===== config.mk =====
export PLATFORM = asap7
export DESIGN_NAME = sata_phy_ctrl
export DESIGN_NICKNAME = d
export VERILOG_FILES = /design/src/rtl/sata_phy_ctrl_pkg.sv /design/src/rtl/sata_phy_ctrl.sv
export SDC_FILE = /design/constraint.sdc
export NUM_CORES = 1
export LEC_CHECK = 0
export ABC_CLOCK_PERIOD_IN_PS = 404
export CAP_MARGIN = 20
export CORE_MARGIN = 0.5
export CORE_UTILIZATION = 40
export CORNER = BC
export DETAILED_ROUTE_END_ITERATION = 8
export DONT_BUFFER_PORTS = 1
export PLACE_DENSITY = 0.56
export SLEW_MARGIN = 20
export SYNTH_ARGS = -nofsm -noshare
export SYNTH_HDL_FRONTEND = slang
export SYNTH_SLANG_ARGS = --single-unit

===== constraint.sdc =====
# times in ps, capacitances in fF
create_clock -name sys_clk -period 404 [get_ports sys_clk]
set_input_delay 80.8 -clock sys_clk [delete_from_list [all_inputs] [get_ports sys_clk]]
set_output_delay 80.8 -clock sys_clk [all_outputs]
set_load 5 [all_outputs]

===== src/rtl/sata_phy_ctrl_pkg.sv =====
// Shared types for the SATA PHY bring-up controller: FSM states and SStatus.DET codes.
package sata_phy_ctrl_pkg;

  typedef enum logic [2:0] {
    S_DISABLED,
    S_WAIT_PLL,
    S_START,
    S_WAIT_LINK,
    S_BACKOFF,
    S_READY,
    S_FAIL
  } state_e;

  localparam logic [3:0] DET_NONE    = 4'h0;
  localparam logic [3:0] DET_PRESENT = 4'h1;
  localparam logic [3:0] DET_PHY     = 4'h3;
  localparam logic [3:0] DET_OFFLINE = 4'h4;

endpackage


===== src/rtl/sata_phy_ctrl.sv =====
// PHY bring-up sequencer: pulses StartComm to the OOB engine, times out link-up with bounded
// retry/backoff, and reports link loss, hot-plug COMINIT and SStatus.DET.
module sata_phy_ctrl
  import sata_phy_ctrl_pkg::*;
#(
  parameter int unsigned C_START_LEN    = 16,
  parameter logic [23:0] C_LINK_TIMEOUT = 24'd1_500_000,
  parameter logic [23:0] C_BACKOFF      = 24'd150_000,
  parameter logic [3:0]  C_MAX_RETRY    = 4'd8
) (
  input  logic       sys_clk,
  input  logic       sys_rst_n,
  input  logic       port_enable,
  input  logic       port_reset_req,
  input  logic       plllkdet,
  input  logic       tx_sync_done,
  input  logic       link_up,
  input  logic       comm_init,
  output logic       start_comm,
  output logic       phy_rdy,
  output logic [3:0] sstatus_det,
  output logic [3:0] retry_cnt,
  output logic       link_fail,
  output logic       link_lost,
  output logic       cominit_irq
);

  localparam logic [23:0] StartLast   = 24'(C_START_LEN - 1);
  localparam logic [23:0] TimeoutLast = C_LINK_TIMEOUT - 24'd1;
  localparam logic [23:0] BackoffLast = C_BACKOFF - 24'd1;

  state_e      state_q, state_d;
  logic [23:0] timer_q, timer_d;
  logic [3:0]  retry_d;
  logic        dev_seen_q, dev_seen_d;
  logic        comm_init_q;
  logic        restart, cominit_rise;
  logic        start_comm_d, phy_rdy_d, link_fail_d, link_lost_d, cominit_irq_d;
  logic [3:0]  sstatus_det_d;

  assign restart      = port_enable & port_reset_req;
  assign cominit_rise = comm_init & ~comm_init_q;

  // comm_init_q resets high so a COMINIT already asserted out of reset is not an edge.
  always_ff @(posedge sys_clk or negedge sys_rst_n) begin
    if (!sys_rst_n) begin
      state_q     <= S_DISABLED;
      timer_q     <= '0;
      dev_seen_q  <= 1'b0;
      comm_init_q <= 1'b1;
      start_comm  <= 1'b0;
      phy_rdy     <= 1'b0;
      sstatus_det <= DET_OFFLINE;
      retry_cnt   <= '0;
      link_fail   <= 1'b0;
      link_lost   <= 1'b0;
      cominit_irq <= 1'b0;
    end else begin
      state_q     <= state_d;
      timer_q     <= timer_d;
      dev_seen_q  <= dev_seen_d;
      comm_init_q <= comm_init;
      start_comm  <= start_comm_d;
      phy_rdy     <= phy_rdy_d;
      sstatus_det <= sstatus_det_d;
      retry_cnt   <= retry_d;
      link_fail   <= link_fail_d;
      link_lost   <= link_lost_d;
      cominit_irq <= cominit_irq_d;
    end
  end

  always_comb begin
    state_d = state_q;
    if (!port_enable) begin
      state_d = S_DISABLED;
    end else if (port_reset_req) begin
      state_d = S_START;
    end else begin
      unique case (state_q)
        S_DISABLED:  state_d = S_WAIT_PLL;
        S_WAIT_PLL:  if (plllkdet && tx_sync_done) state_d = S_START;
        S_START:     if (timer_q == StartLast) state_d = S_WAIT_LINK;
        S_WAIT_LINK: begin
          if (link_up) begin
            state_d = S_READY;
          end else if (timer_q == TimeoutLast) begin
            state_d = (retry_cnt == C_MAX_RETRY) ? S_FAIL : S_BACKOFF;
          end
        end
        S_BACKOFF:   if (timer_q == BackoffLast) state_d = S_START;
        S_READY:     if (!link_up) state_d = S_BACKOFF;
        S_FAIL:      if (cominit_rise) state_d = S_START;
        default:     state_d = S_DISABLED;
      endcase
    end
  end

  always_comb begin
    // A reset request inside S_START keeps the state but must restart the pulse count.
    if ((state_d != state_q) || restart) begin
      timer_d = '0;
    end else begin
      timer_d = (&timer_q) ? timer_q : timer_q + 24'd1;
    end

    retry_d = retry_cnt;
    if ((state_d == S_DISABLED) || (state_d == S_READY) || restart) begin
      retry_d = '0;
    end else if ((state_d == S_START) && (state_q != S_START)) begin
      if (state_q == S_BACKOFF) begin
        retry_d = (&retry_cnt) ? retry_cnt : retry_cnt + 4'd1;
      end else begin
        retry_d = '0;
      end
    end

    dev_seen_d = dev_seen_q;
    if (comm_init) begin
      dev_seen_d = 1'b1;
    end else if ((state_d == S_DISABLED) || restart) begin
      dev_seen_d = 1'b0;
    end

    start_comm_d  = (state_d == S_START);
    phy_rdy_d     = (state_d == S_READY);
    link_fail_d   = (state_d == S_FAIL);
    link_lost_d   = (state_q == S_READY) && (state_d == S_BACKOFF);
    cominit_irq_d = cominit_rise && ((state_q == S_READY) || (state_q == S_FAIL));

    if (state_d == S_DISABLED) begin
      sstatus_det_d = DET_OFFLINE;
    end else if (state_d == S_READY) begin
      sstatus_det_d = DET_PHY;
    end else begin
      sstatus_det_d = dev_seen_d ? DET_PRESENT : DET_NONE;
    end
  end

endmodule


# Word level (Yosys, flattened, before mapping)
# Index checks and enable logic that the tools add are counted.
dict set report word_totals {
  input_bits 8
  word_cells 71
  output_inout_bits 13
  ff_bits 42
}
dict set report op_classes {
  eq_ne 18
  bitwise 3
  n_reduce_logical 15
  n_mux 22
  n_addsub 2
}
# cell n
set op_table {}
lappend op_table {{$mux W24} 2}
lappend op_table {{$mux W3} 10}
lappend op_table {{$add A24 B1 Y24 const B} 1}
lappend op_table {{$eq A24 B18 Y1 const B} 1}
lappend op_table {{$eq A24 B21 Y1 const B} 1}
lappend op_table {{$eq A24 B4 Y1 const B} 1}
lappend op_table {{$reduce_and A24 Y1} 1}
lappend op_table {{$pmux W3 S7} 1}
lappend op_table {{$eq A3 B3 Y1 const B} 6}
lappend op_table {{$mux W4} 4}
lappend op_table {{$eq A3 B2 Y1 const B} 3}
lappend op_table {{$logic_not A3 Y1} 2}
lappend op_table {{$logic_or A1 B1 Y1} 5}
lappend op_table {{$add A4 B1 Y4 const B} 1}
lappend op_table {{$eq A4 B4 Y1 const B} 1}
lappend op_table {{$logic_and A1 B1 Y1} 4}
lappend op_table {{$mux W2} 2}
lappend op_table {{$reduce_and A4 Y1} 1}
lappend op_table {{$eq A3 B1 Y1 const B} 1}
lappend op_table {{$mux W1} 3}
lappend op_table {{$ne A3 B2 Y1 const B} 1}
lappend op_table {{$ne A3 B3 Y1} 1}
lappend op_table {{$ne A3 B3 Y1 const B} 1}
lappend op_table {{$and A1 B1 Y1} 2}
lappend op_table {{4 further kinds} 4}

# Logic depth before layout (Yosys ltp)
# Gate-level depths: netlist of the first run.
dict set report logic_depth {
  ltp_word 14
  depth_mapped 11
  depth_no_buf 8
}

# Worst setup path before layout of the first run
# OpenSTA, ideal clock, no wires.
dict set report synth_path {
  path_type {register to register}
  start {register timer_q[2]}
  end {register timer_q[21]}
  arrival_ps 298.2
  required_time_ps 389.4
  setup_time_ps 14.6
  setup_slack_ps 91.2
  synth_period_minus_slack_ps 312.8
  path_stages_with_launch 10
  n_path_buf 1
  cell_sequence {DFFASRHQNx1 -> OR4x1 -> OR5x1 -> AO21x1 -> OR3x1 -> OR2x2 -> BUFx2 -> OR3x1 -> XOR2x2 -> AND2x2}
}
dict set report synth_between {
  elab_chain_cells 9
  elab_cells_between_ends 17
  cone_classes {add/sub (1); eq/ne (5); mux (9); reduce/logical (2)}
}
# element line
set synth_rtl {}
lappend synth_rtl {{from (decl)} sata_phy_ctrl.sv:33} ;# logic [23:0] timer_q, timer_d;
lappend synth_rtl {{from (signal assigned)} sata_phy_ctrl.sv:60} ;# timer_q <= timer_d;
lappend synth_rtl {{$eq A24 B21 Y1} sata_phy_ctrl.sv:87} ;# end else if (timer_q == TimeoutLast) begin
lappend synth_rtl {{$mux W3} sata_phy_ctrl.sv:87}
lappend synth_rtl {{$mux W3} sata_phy_ctrl.sv:85} ;# if (link_up) begin
lappend synth_rtl {{$pmux W3 S7} sata_phy_ctrl.sv:80} ;# unique case (state_q)
lappend synth_rtl {{$mux W3} sata_phy_ctrl.sv:77} ;# end else if (port_reset_req) begin
lappend synth_rtl {{$mux W3} sata_phy_ctrl.sv:75} ;# if (!port_enable) begin
lappend synth_rtl {{$ne A3 B3 Y1} sata_phy_ctrl.sv:101} ;# if ((state_d != state_q) || restart) begin
lappend synth_rtl {{$logic_or A1 B1 Y1} sata_phy_ctrl.sv:101}
lappend synth_rtl {{$ne A2 B2 Y1 (no line) or $mux W24 (tied branches)} n/a}
# Parallel ways exist; a longest one is shown, timed or not. The select of a mux whose other input is x is not followed.
# A chain may end at the register's enable or synchronous reset.

# Worst setup path after layout of the first run
dict set report layout_path {
  start {register timer_q[17]}
  end {register timer_q[22]}
}
dict set report layout_between {
  elab_chain_cells 9
  elab_cells_between_ends 17
  cone_classes {add/sub (1); eq/ne (5); mux (9); reduce/logical (2)}
}
# element line
set layout_rtl {}
lappend layout_rtl {{$eq A24 B21 Y1} sata_phy_ctrl.sv:87}
lappend layout_rtl {{$mux W3} sata_phy_ctrl.sv:87}
lappend layout_rtl {{$mux W3} sata_phy_ctrl.sv:85}
lappend layout_rtl {{$pmux W3 S7 *} sata_phy_ctrl.sv:80}
lappend layout_rtl {{$mux W3 *} sata_phy_ctrl.sv:77}
lappend layout_rtl {{$mux W3 *} sata_phy_ctrl.sv:75}
lappend layout_rtl {{named net state_d[2]} sata_phy_ctrl.sv:32} ;# state_e state_q, state_d;
lappend layout_rtl {{$ne A3 B3 Y1 *} sata_phy_ctrl.sv:101}
lappend layout_rtl {{$logic_or A1 B1 Y1 *} sata_phy_ctrl.sv:101}
lappend layout_rtl {{$ne A2 B2 Y1 (no line) or $mux W24 (tied branches)} n/a}
# The timed path passes the listed nets; every way through them passes the cells marked *. The select of a mux whose other input is x is not followed.

==> results.md, run 1 <==
- Power density over the cells: between 5000 and 6000 nW/um2
- M2 Routed Length: 259 um
- Routed wl M3: between 200 and 300 um
- Final hold violation count: 0
- Gpl congestion: between 0.5 and 0.6
- Seq cells post-synth: 40
- Normalized max-slew margin: 72.0%
- FF-to-FF Start: timer_q[17]
- # port buffers: 0
- Initial Util: 41.0%
- Final setup viols: 0
- H-tree Lvls: 2
- # Post-CTS Setup Buffers: 0
- Core area: roughly 85 um2
- Cells after DPL: between 300 and 400
- Post-route DRC: 0
- Worst slew pin tran: between 80 and 90 ps
- Run status: finished, final reports clean
- Worst-path maximum fanout: 24
- Mapped Cells: between 200 and 250
- Layout Skew: ~4.7 ps
- TritonCTS Buffers: 5
- DR vias: roughly 2,200
- Total power: between 0.2 and 0.25 mW
- Yosys warns: 1
- # fillers: between 400 and 500
- Fin cells: 340
- Std-Cell Rows: 34
- WS Path Type: reg2reg
- Critical Path AT: ~370 ps
- HP Class: in2async
- DRT iter0 DRCs: 52
- Max-cap violations: 0
- Fmax achieved: 2890 MHz
- Final core occ: between 40% and 50%
- Vias in the first global route: just over 2,000
- Leakage Power: 17.8 nW
- TNS Setup: 0 ps
- Setup crit start: timer_q[17]
- Remaining antenna violation count: 0
- VDD IR max: between 0.0015 and 0.002 V
- Post-synth cell types: 30
- Seq/Total Area, Yosys: ~44%
- GRT Overall Usage: under 10%
- Fin nets: 279
- Ant diodes: 0
- Die Wd: slightly above 10 um
- Largest net degree at the start of global routing: just over 40
- CTS tree: built
- Root buffer selected by CTS: BUFx2
- M4 wire len: between 20 and 30 um
- Die Height: between 10 and 15 um
- Final Slew Violations: 0
- Clock Path Buffers: 2
- Top-Level Pins: 21
- First-pass GRT wire length: just under 1 mm
- Post-Syn Area per Cell: ~0.15 um2
- DR pass1 iterations: 3
- Gr ovfl total: 0
- Critical path capture point type: register
- Share of layout cells above drive strength 1: 26.1%
- Min Clock Period, post-route: 346 ps
- Clock Latency Late Sink: ~41 ps
- CTS sink count: 40
- Hold buffer count at CTS: 0
- Via density: 6.51
- Post-synthesis cell area: 34.7 um2
- WL/cell: between 1.5 and 2 um
- RSZ-0062 raised after global routing: false
- Critical Path RT: roughly 430 ps
- Post-cts resize count: 0
- DP HPWL: 414 um
- Worst-path clk slew: about 30 ps
- Drt total wl: between 500 and 600 um
- Synth-to-Final Area Change: 9.95%
- Worst setup SP type: register
- Die ar.: roughly 110 um2
- Final Cycle Share: 85.7%
-- cell usage after synthesis --
cell	instances	area share (%)
AO21x1	6	1.5
AND4x1	7	2.1
OA21x2	12	3.5
XNOR2x1	1	0.50
XNOR2x2	2	0.92
OA211x2	5	1.7
NAND3x1	2	0.92
AND2x2	17	4.3
AND3x4	12	7.1
BUFx2	8	1.7
AND5x1	5	1.7
AND4x2	1	0.34
DFFASRHQNx1	40	44
OR2x2	8	2.0
TIEHIx1	1	0.13
OR5x1	5	1.7
XOR2x2	6	2.8
OR3x1	15	3.8
NAND2x1	14	3.5
BUFx6f	2	0.84
AOI21x1	2	0.67
BUFx4f	1	0.34
AO32x1	1	0.34
NOR3x1	2	0.92
INVx1	26	3.3
OAI21x1	11	3.7
NOR2x1	8	2.0
TIELOx1	1	0.13
OR4x1	6	1.8
AND3x1	9	2.3
-- path summary, 6_finish.rpt --
check / to / slack, ps / depth (start not counted)
worst max register to register: timer_q[22] / 58 / 8
max in group asynchronous: comm_init_q / 359 / 0
worst min register to register: dev_seen_q / 48 / 2
min in group sys_clk: comm_init_q / 25 / 0
worst max-delay path: timer_q[22] / 58 / 8
worst min-delay path: retry_cnt[0] / 18 / 0
-- logic make-up (layout without fill, tap and decap cells) --
family	count (synthesis)	after routing	share of synthesized area, %
buf+inv	37	34	6.13
compound gates	37	37	11.4
flops	40	40	43.7
other cells	2	41	0.252
xor+xnor	9	9	4.20
simple gates	111	111	34.3
-- cell usage in the layout (no fill, tap or decap) --
cell         instances
DFFASRHQNx1         40
TIEHIx1             40
INVx1               26
AND2x2              17
OR3x1               15
NAND2x1             14
OA21x2              12
AND3x4              12
OAI21x1             11
AND3x1               9
NOR2x1               8
OR2x2                8
AND4x1               7
OR4x1                6
AO21x1               6
XOR2x2               6
AND5x1               5
OR5x1                5
OA211x2              5
BUFx2                5
NAND3x1              2
AOI21x1              2
XNOR2x2              2
NOR3x1               2
AO32x1               1
XNOR2x1              1
AND4x2               1
TIELOx1              1
INVx3                1
BUFx12               1
INVx4                1
-- metal layers --
layer	global-route usage, %	part of all wire, %	vias up
M2	17.1	45	1292
M3	13.2	47	68
M5	1.56	2.4	0
M6	0	0	0
M4	1.99	5.0	17
M1	-	-	837
M7	0	0	-
-- layout make-up --
type / instances / area [um2] / area share, %
clock buffers: 6 / 0.598 / 1.57
multi-input cells: 157 / 17.3 / 45.4
clock inverters: 2 / 0.160 / 0.420
well taps: 68 / 1.98 / 5.19
tie cells: 41 / 1.79 / 4.70
inverters: 26 / 1.14 / 2.98
flip-flops and latches: 40 / 15.2 / 39.7
-- stage by stage --
stage	hold WS [ps]	setup WS, ps	area (um2)
floorplan	45.9	91.2	36.4
global placement	47.8	69.5	37.4
detailed placement	47.8	65.4	37.4
CTS	16.8	62.3	38.2
global route	15.0	53.0	38.2
finish	17.7	57.8	38.2
-- flip-flops by register name, summed over array words and instances, names as in the netlist --
| name | flops |
|---|---|
| retry_cnt | 4 |
| comm_init_q | 1 |
| start_comm | 1 |
| sstatus_det | 3 |
| link_fail | 1 |
| dev_seen_q | 1 |
| cominit_irq | 1 |
| state_q | 3 |
| link_lost | 1 |
| timer_q | 24 |
-- power breakdown --
part | internal [mW] | switching (mW)
clock | 0.0367 | 0.0539
sequential | 0.0925 | 0.00427
combinational | 0.0138 | 0.0245
-- critical path, cell delays in order, from the launching register on --
cell and delay (ps):
DFFASRHQNx1 63, OR4x1 31, OR5x1 32, OR5x1 40, OA211x2 27, AOI21x1 22
XNOR2x1 20, AND4x2 57, AND3x4 31
No activity file was read; power rests on OpenSTA's default activity.
==> run 2, diff against run 1 <==
- ABC_CLOCK_PERIOD_IN_PS: 404 -> 340
- CORE_ASPECT_RATIO: not set -> 0.9
- clock period: 404 -> 340 ps (I/O delays scaled with it)
==> run 2 against run 1 <==
  * Clock power is 5.7% higher
  * Clock skew down 0.58 ps
  * Wire length increased by 0.87%
  * Power is 15% higher
  * Critical path type unchanged
  * Core utilization rose by 0.84 points
  * Largest power group unchanged
  * Sequential share of layout area fell by 0.58 points
==> results.md, run 2 (synthesized netlist as in run 1, its figures left out) <==
- H-tree Lvls: 2 (unchanged)
- Critical Path AT: 346 ps (-28 ps)
- DP HPWL: 425 um (+2.8%)
- Core area: 84.4 um2 (-0.38%)
- Hold buffer count at CTS: 0 (unchanged)
- Initial Util: 41.1% (+0.16 points)
- FF-to-FF Start: timer_q[13]
- Fin cells: 344 (+1.2%)
- Slowest cell on crit path: DFFASRHQNx1
- Std-Cell Rows: 32 (-5.9%)
- Die Wd: 10.8 um (+4.9%)
- HP Class: in2async
- RSZ-0062 raised after global routing: false
- Flop2flop setup slack: 20 ps (-38 ps)
- Leakage Power: 18.9 nW (+6.0%)
- Pre-CTS setup slack: 27.1 ps (-38.3 ps)
- Post-route DRC: 0 (unchanged)
- Worst-path maximum fanout: 24 (unchanged)
- DR pass1 iterations: 4 (+1)
- Power density over the cells: 6680 nW/um2 (+13%)
- DRT iter0 DRCs: 56 (+7.7%)
- GRT Overall Usage: 7.06% (+0.16 points)
- Synth-to-Final Area Change: 11.6%
- PnR worst setup slack: 19.8 ps (-37.9 ps)
- Cells after DPL: 336 (+1.2%)
- Final hold violation count: 0 (unchanged)
- Run status: finished, final reports clean
- WL/cell: 1.69 um (-0.30%)
- Slowest cell delay on critical path: 57 ps (-6 ps)
- Crit Reg-Reg Endpoint: timer_q[8]
- Normalized max-slew margin: 79.7% (+7.7 points)
- Via density: 6.43 (-1.2%)
- Largest net degree at the start of global routing: 41 (unchanged)
- Layout Skew: 4.07 ps (-0.584 ps)
- Top-Level Pins: 21 (unchanged)
- TritonCTS Buffers: 5 (unchanged)
- VDD IR max: 0.00278 V (+75%)
- Remaining antenna violation count: 0 (unchanged)
- DR vias: 2,213 (-0.045%)
- Crit-path cells: OR4x1, OR5x1, OR5x1, OA211x2, AOI21x1, XNOR2x1, AND4x2, BUFx6f, AND3x4
- WS Path Type: reg2reg
- # Post-CTS Setup Buffers: 0 (unchanged)
- CTS tree: built
- Fin nets: 287 (+2.9%)
- Final setup viols: 0 (unchanged)
- Die ar.: 106 um2 (about the same)
- Final Slew Violations: 0 (unchanged)
- Commonest cells after routing, fill and taps aside: DFFASRHQNx1 (40), TIEHIx1 (40), INVx1 (26)
- Top Registers: timer_q (24), retry_cnt (4)
- Post-cts resize count: 0 (unchanged)
- Worst slew pin tran: 65.1 ps (-24.5 ps)
- Min Clock Period, post-route: 320 ps (-26.1 ps)
- Clock Path Buffers: 2 (unchanged)
- Root buffer selected by CTS: BUFx2
- Largest register FFs: 24 (unchanged)
- Drt total wl: 580 um (+0.87%)
- Die Height: 9.84 um (-4.6%)
- Top reg by flops: timer_q
- Share of layout cells above drive strength 1: 28.2% (+2.1 points)
- # fillers: 435 (-2.2%)
- Final core occ: 45.9% (+0.84 points)
- Final Cycle Share: 94.2% (+8.5 points)
- R2R cell count: 9 (+1)
- Worst Setup EP: timer_q[8]
- Gpl congestion: 0.527 (-0.43%)
- Ant diodes: 0 (unchanged)
- Clock Latency Late Sink: 39 ps (-2 ps)
- TNS Setup: 0 ps (unchanged)
- Worst setup SP type: register
- Setup crit start: timer_q[13]
- Fmax achieved: 3120 MHz (+8.1%)
- Worst-path clk slew: 27 ps (-3 ps)
- Vias in the first global route: 2,011 (-2.0%)
- Critical Path RT: 366 ps (-66 ps)
- Max-cap violations: 0 (unchanged)
- CTS sink count: 40 (unchanged)
- # port buffers: 0 (unchanged)
- Most frequent CP cell: OR5x1
- Critical path capture point type: register
- First-pass GRT wire length: 950 um (-1.7%)
- Gr ovfl total: 0 (unchanged)
==> run 2: cell types whose count changed in the layout (fill, tap and decap cells not counted), sizes merged <==
cell  change
BUF      +10
INV       -2
==> run 2: critical path: cells and delay by family, from the launching register on <==
family          cells  cell delay [ps]
simple gates        5              153
flops               1               57
compound gates      2               49
buf+inv             1               21
xor+xnor            1               19
==> run 2: worst min-delay path by stage <==
stage	end	depth (start not counted)	slack, ps
2_1_floorplan	comm_init_q	0	42
3_3_place_gp	dev_seen_q	2	48
3_5_place_dp	dev_seen_q	2	48
4_1_cts	timer_q[21]	0	7
5_1_grt	timer_q[16]	0	5
6_report	timer_q[10]	0	7
==> run 2: routing by layer <==
metal	share of wire, %	routed length, um	up-vias	GRT usage, %
M6	0	0	0	0
M5	2.9	17	0	1.92
M2	43	248	1205	18.8
M4	11	61	20	2.75
M7	0	0	-	0
M1	-	-	854	-
M3	44	253	134	11.7
==> run 2: report_power, final <==
| group | leakage, nW | switching, mW | total, mW | internal (mW) |
|---|---|---|---|---|
| sequential | 4.09 | 0.00489 | 0.115 | 0.110 |
| combinational | 14.3 | 0.0298 | 0.0483 | 0.0185 |
| clock | 0.457 | 0.0553 | 0.0958 | 0.0405 |
==> run 2: layout make-up <==
class	instances	area, um2	area share (%)
inverters	26	1.14	2.94
flip-flops and latches	40	15.2	39.1
repair buffers	8	0.758	1.96
tie cells	41	1.79	4.63
multi-input cells	157	17.3	44.7
well taps	64	1.87	4.82
clock buffers	8	0.685	1.77
==> run 2: through the flow <==
step	hold slack [ps]	cell area [um2]	total power, mW
finish	7.40	38.7	0.259
global route	4.83	38.7	0.268
CTS	6.70	38.7	0.262
global placement	48.1	38.1	0.167
floorplan	42.2	36.4	0.164
detailed placement	47.7	38.1	0.167
==> run 3, diff against run 2 <==
--- a/config.mk
+++ b/config.mk
@@ -16,3 +16,2 @@
 export PLACE_DENSITY = 0.56
-export SLEW_MARGIN = 20
 export SYNTH_ARGS = -nofsm -noshare
==> constraint.sdc (replaced) <==
# times in ps, capacitances in fF
create_clock -name sys_clk -period 340 [get_ports sys_clk]
set_input_delay 34 -clock sys_clk [delete_from_list [all_inputs] [get_ports sys_clk]]
set_output_delay 34 -clock sys_clk [all_outputs]
set_load 5 [all_outputs]
==> run 3 against run 2 <==
  * Clock power about the same
  * Largest power group unchanged
  * Clock-buffer cell count is the same
  * Non-clock buffer count is 3 higher
  * Via count increased by 1.1%
  * Die area unchanged
  * Sequential power hardly changed
  * Sequential cell count did not move
  * Highest routed layer unchanged
==> results.md, run 3 (synthesized netlist as in run 1, its figures left out) <==
- Post-route cell area: 39.0 um2 (+0.56%)
- Final setup viols: 0 (unchanged)
- DR pass1 iterations: 4 (unchanged)
- Top-Level Pins: 21 (unchanged)
- Worst-path maximum fanout: 24 (unchanged)
- First-pass GRT wire length: 960 um (+1.1%)
- Final hold violation count: 0 (unchanged)
- Commonest cells after routing, fill and taps aside: DFFASRHQNx1 (40), TIEHIx1 (40), INVx1 (26)
- H-tree Lvls: 2 (unchanged)
- WL/cell: 1.69 um (+0.16%)
- PnR worst setup slack: 19.2 ps (-0.630 ps)
- Multi-input gate area: 17.3 um2 (unchanged)
- Top Registers: timer_q (24), retry_cnt (4)
- Fmax achieved: 3120 MHz (-0.20%)
- GRT Overall Usage: 7.16% (+0.10 points)
- Total power: 0.263 mW (+1.7%)
- DP HPWL: 425 um (unchanged)
- Area after DPL: 38.1 um2 (unchanged)
- # fillers: 432 (-0.69%)
- HP Class: in2reg
- Register share of total power: 43.6% (-0.7 points)
- Top reg by flops: timer_q
- Min Clock Period, post-route: 321 ps (+0.630 ps)
- Gpl congestion: 0.527 (unchanged)
- Fin nets: 290 (+1.0%)
- Die Height: 9.84 um (unchanged)
- Leakage Power: 19.0 nW (+0.69%)
- Worst slew pin tran: 136 ps (+70.5 ps)
- # Post-CTS Setup Buffers: 0 (unchanged)
- Std-Cell Rows: 32 (unchanged)
- CTS sink count: 40 (unchanged)
- Run status: finished, final reports clean
- Routed wl M3: 257 um (+1.6%)
- Largest net degree at the start of global routing: 41 (unchanged)
- Core area: 84.4 um2 (unchanged)
- Max-cap violations: 0 (unchanged)
- Critical path capture point type: register
- Ant diodes: 0 (unchanged)
- P_int: 0.170 mW (+0.37%)
- Clock power share: 36.5% (-0.5 points)
- Post-route DRC: 0 (unchanged)
- Largest register FFs: 24 (unchanged)
- Die ar.: 106 um2 (unchanged)
- Remaining antenna violation count: 0 (unchanged)
- # port buffers: 0 (unchanged)
- Die Wd: 10.8 um (unchanged)
- TritonCTS Buffers: 5 (unchanged)
- Hold buffer count at CTS: 3 (+3)
- VDD IR max: 0.00280 V (+0.80%)
- Power density over the cells: 6760 nW/um2 (+1.2%)
- Root buffer selected by CTS: BUFx2
- Via density: 6.45 (+0.21%)
- Post-cts resize count: 0 (unchanged)
- Layout Skew: 4.16 ps (+0.0896 ps)
- DRT iter0 DRCs: 62 (+11%)
- Critical Path RT: 366 ps (about the same)
- Worst-path clk slew: 27 ps (about the same)
- Switching power: 0.0938 mW (+4.3%)
- Clock Path Buffers: 2 (unchanged)
- Vias in the first global route: 2,025 (+0.70%)
- Normalized max-slew margin: 57.6% (-22 points)
- Sw frac: 35.6% (+0.88 points)
- Worst setup SP type: register
- M2 Routed Length: 250 um (+0.81%)
- Pre-CTS setup slack: 27.1 ps (unchanged)
- Share of layout cells above drive strength 1: 29.0% (+0.76 points)
- M4 wire len: 57 um (-6.6%)
- Final Slew Violations: 0 (unchanged)
- RSZ-0062 raised after global routing: false
- Drt total wl: 586 um (+1.0%)
- Clock Latency Late Sink: 39 ps (about the same)
- FF+latch area: 15.2 um2 (unchanged)
- Final Cycle Share: 94.3% (+0.19 points)
- Cells after DPL: 336 (unchanged)
- DR vias: 2,237 (+1.1%)
- Critical Path AT: 347 ps (about the same)
- TNS Setup: 0 ps (unchanged)
- WS Path Type: reg2reg
- Fin cells: 347 (+0.87%)
- Combinational share of power: 19.9% (+1.2 points)
- Synth-to-Final Area Change: 12.2%
- CTS tree: built
- Gr ovfl total: 0 (unchanged)
- Initial Util: 41.1% (unchanged)
run 3: final timing paths:
kind	start	end	slack, ps	depth (start not counted)
worst max-delay path	timer_q[13]	timer_q[8]	19	9
worst min-delay path	comm_init	comm_init_q	5	2
worst max register to register	timer_q[13]	timer_q[8]	19	9
worst min register to register	dev_seen_q	dev_seen_q	48	2
max in group asynchronous	sys_rst_n	sstatus_det[2]	264	1
min in group asynchronous	sys_rst_n	timer_q[14]	15	1
run 3: metal layers:
layer	vias up	track usage (%)	share of wire, %
M6	0	0	0
M1	860	-	-
M3	131	11.9	44
M2	1227	19.1	43
M7	-	0	0
M4	19	2.59	9.7
M5	0	2.20	3.4
run 3: critical path, cell delays in order (launching register included):
cell and delay [ps]:
DFFASRHQNx1 57, OR4x1 30, OR5x1 33, OR5x1 40
OA211x2 27, AOI21x1 22, XNOR2x1 20, AND4x2 27
BUFx6f 21, AND3x4 24
run 3: stage by stage:
stage          hold slack, ps  util [%]
2_1_floorplan            8.21         -
4_1_cts                  4.01      46.1
5_1_grt                  2.75      46.1
3_3_place_gp             17.6      45.1
6_report                 5.43      46.1
3_5_place_dp             17.6      45.1
run 3: final cells by class:
| type | instances | share of cell area (%) |
|---|---|---|
| Multi-Input combinational cell | 157 | 44.5 |
| Sequential cell | 40 | 38.9 |
| Timing Repair Buffer | 11 | 2.51 |
| Clock buffer | 8 | 1.76 |
| Tap cell | 64 | 4.79 |
| Tie cell | 41 | 4.60 |
| Inverter | 26 | 2.92 |
run 3: power by group through the flow:
stage / clock [mW] / sequential [mW] / combinational (mW)
floorplan: 0 / 0.116 / 0.0480
CTS: 0.0986 / 0.115 / 0.0528
finish: 0.0961 / 0.115 / 0.0525
detailed placement: 0 / 0.118 / 0.0484
global route: 0.103 / 0.115 / 0.0555
global placement: 0 / 0.118 / 0.0483
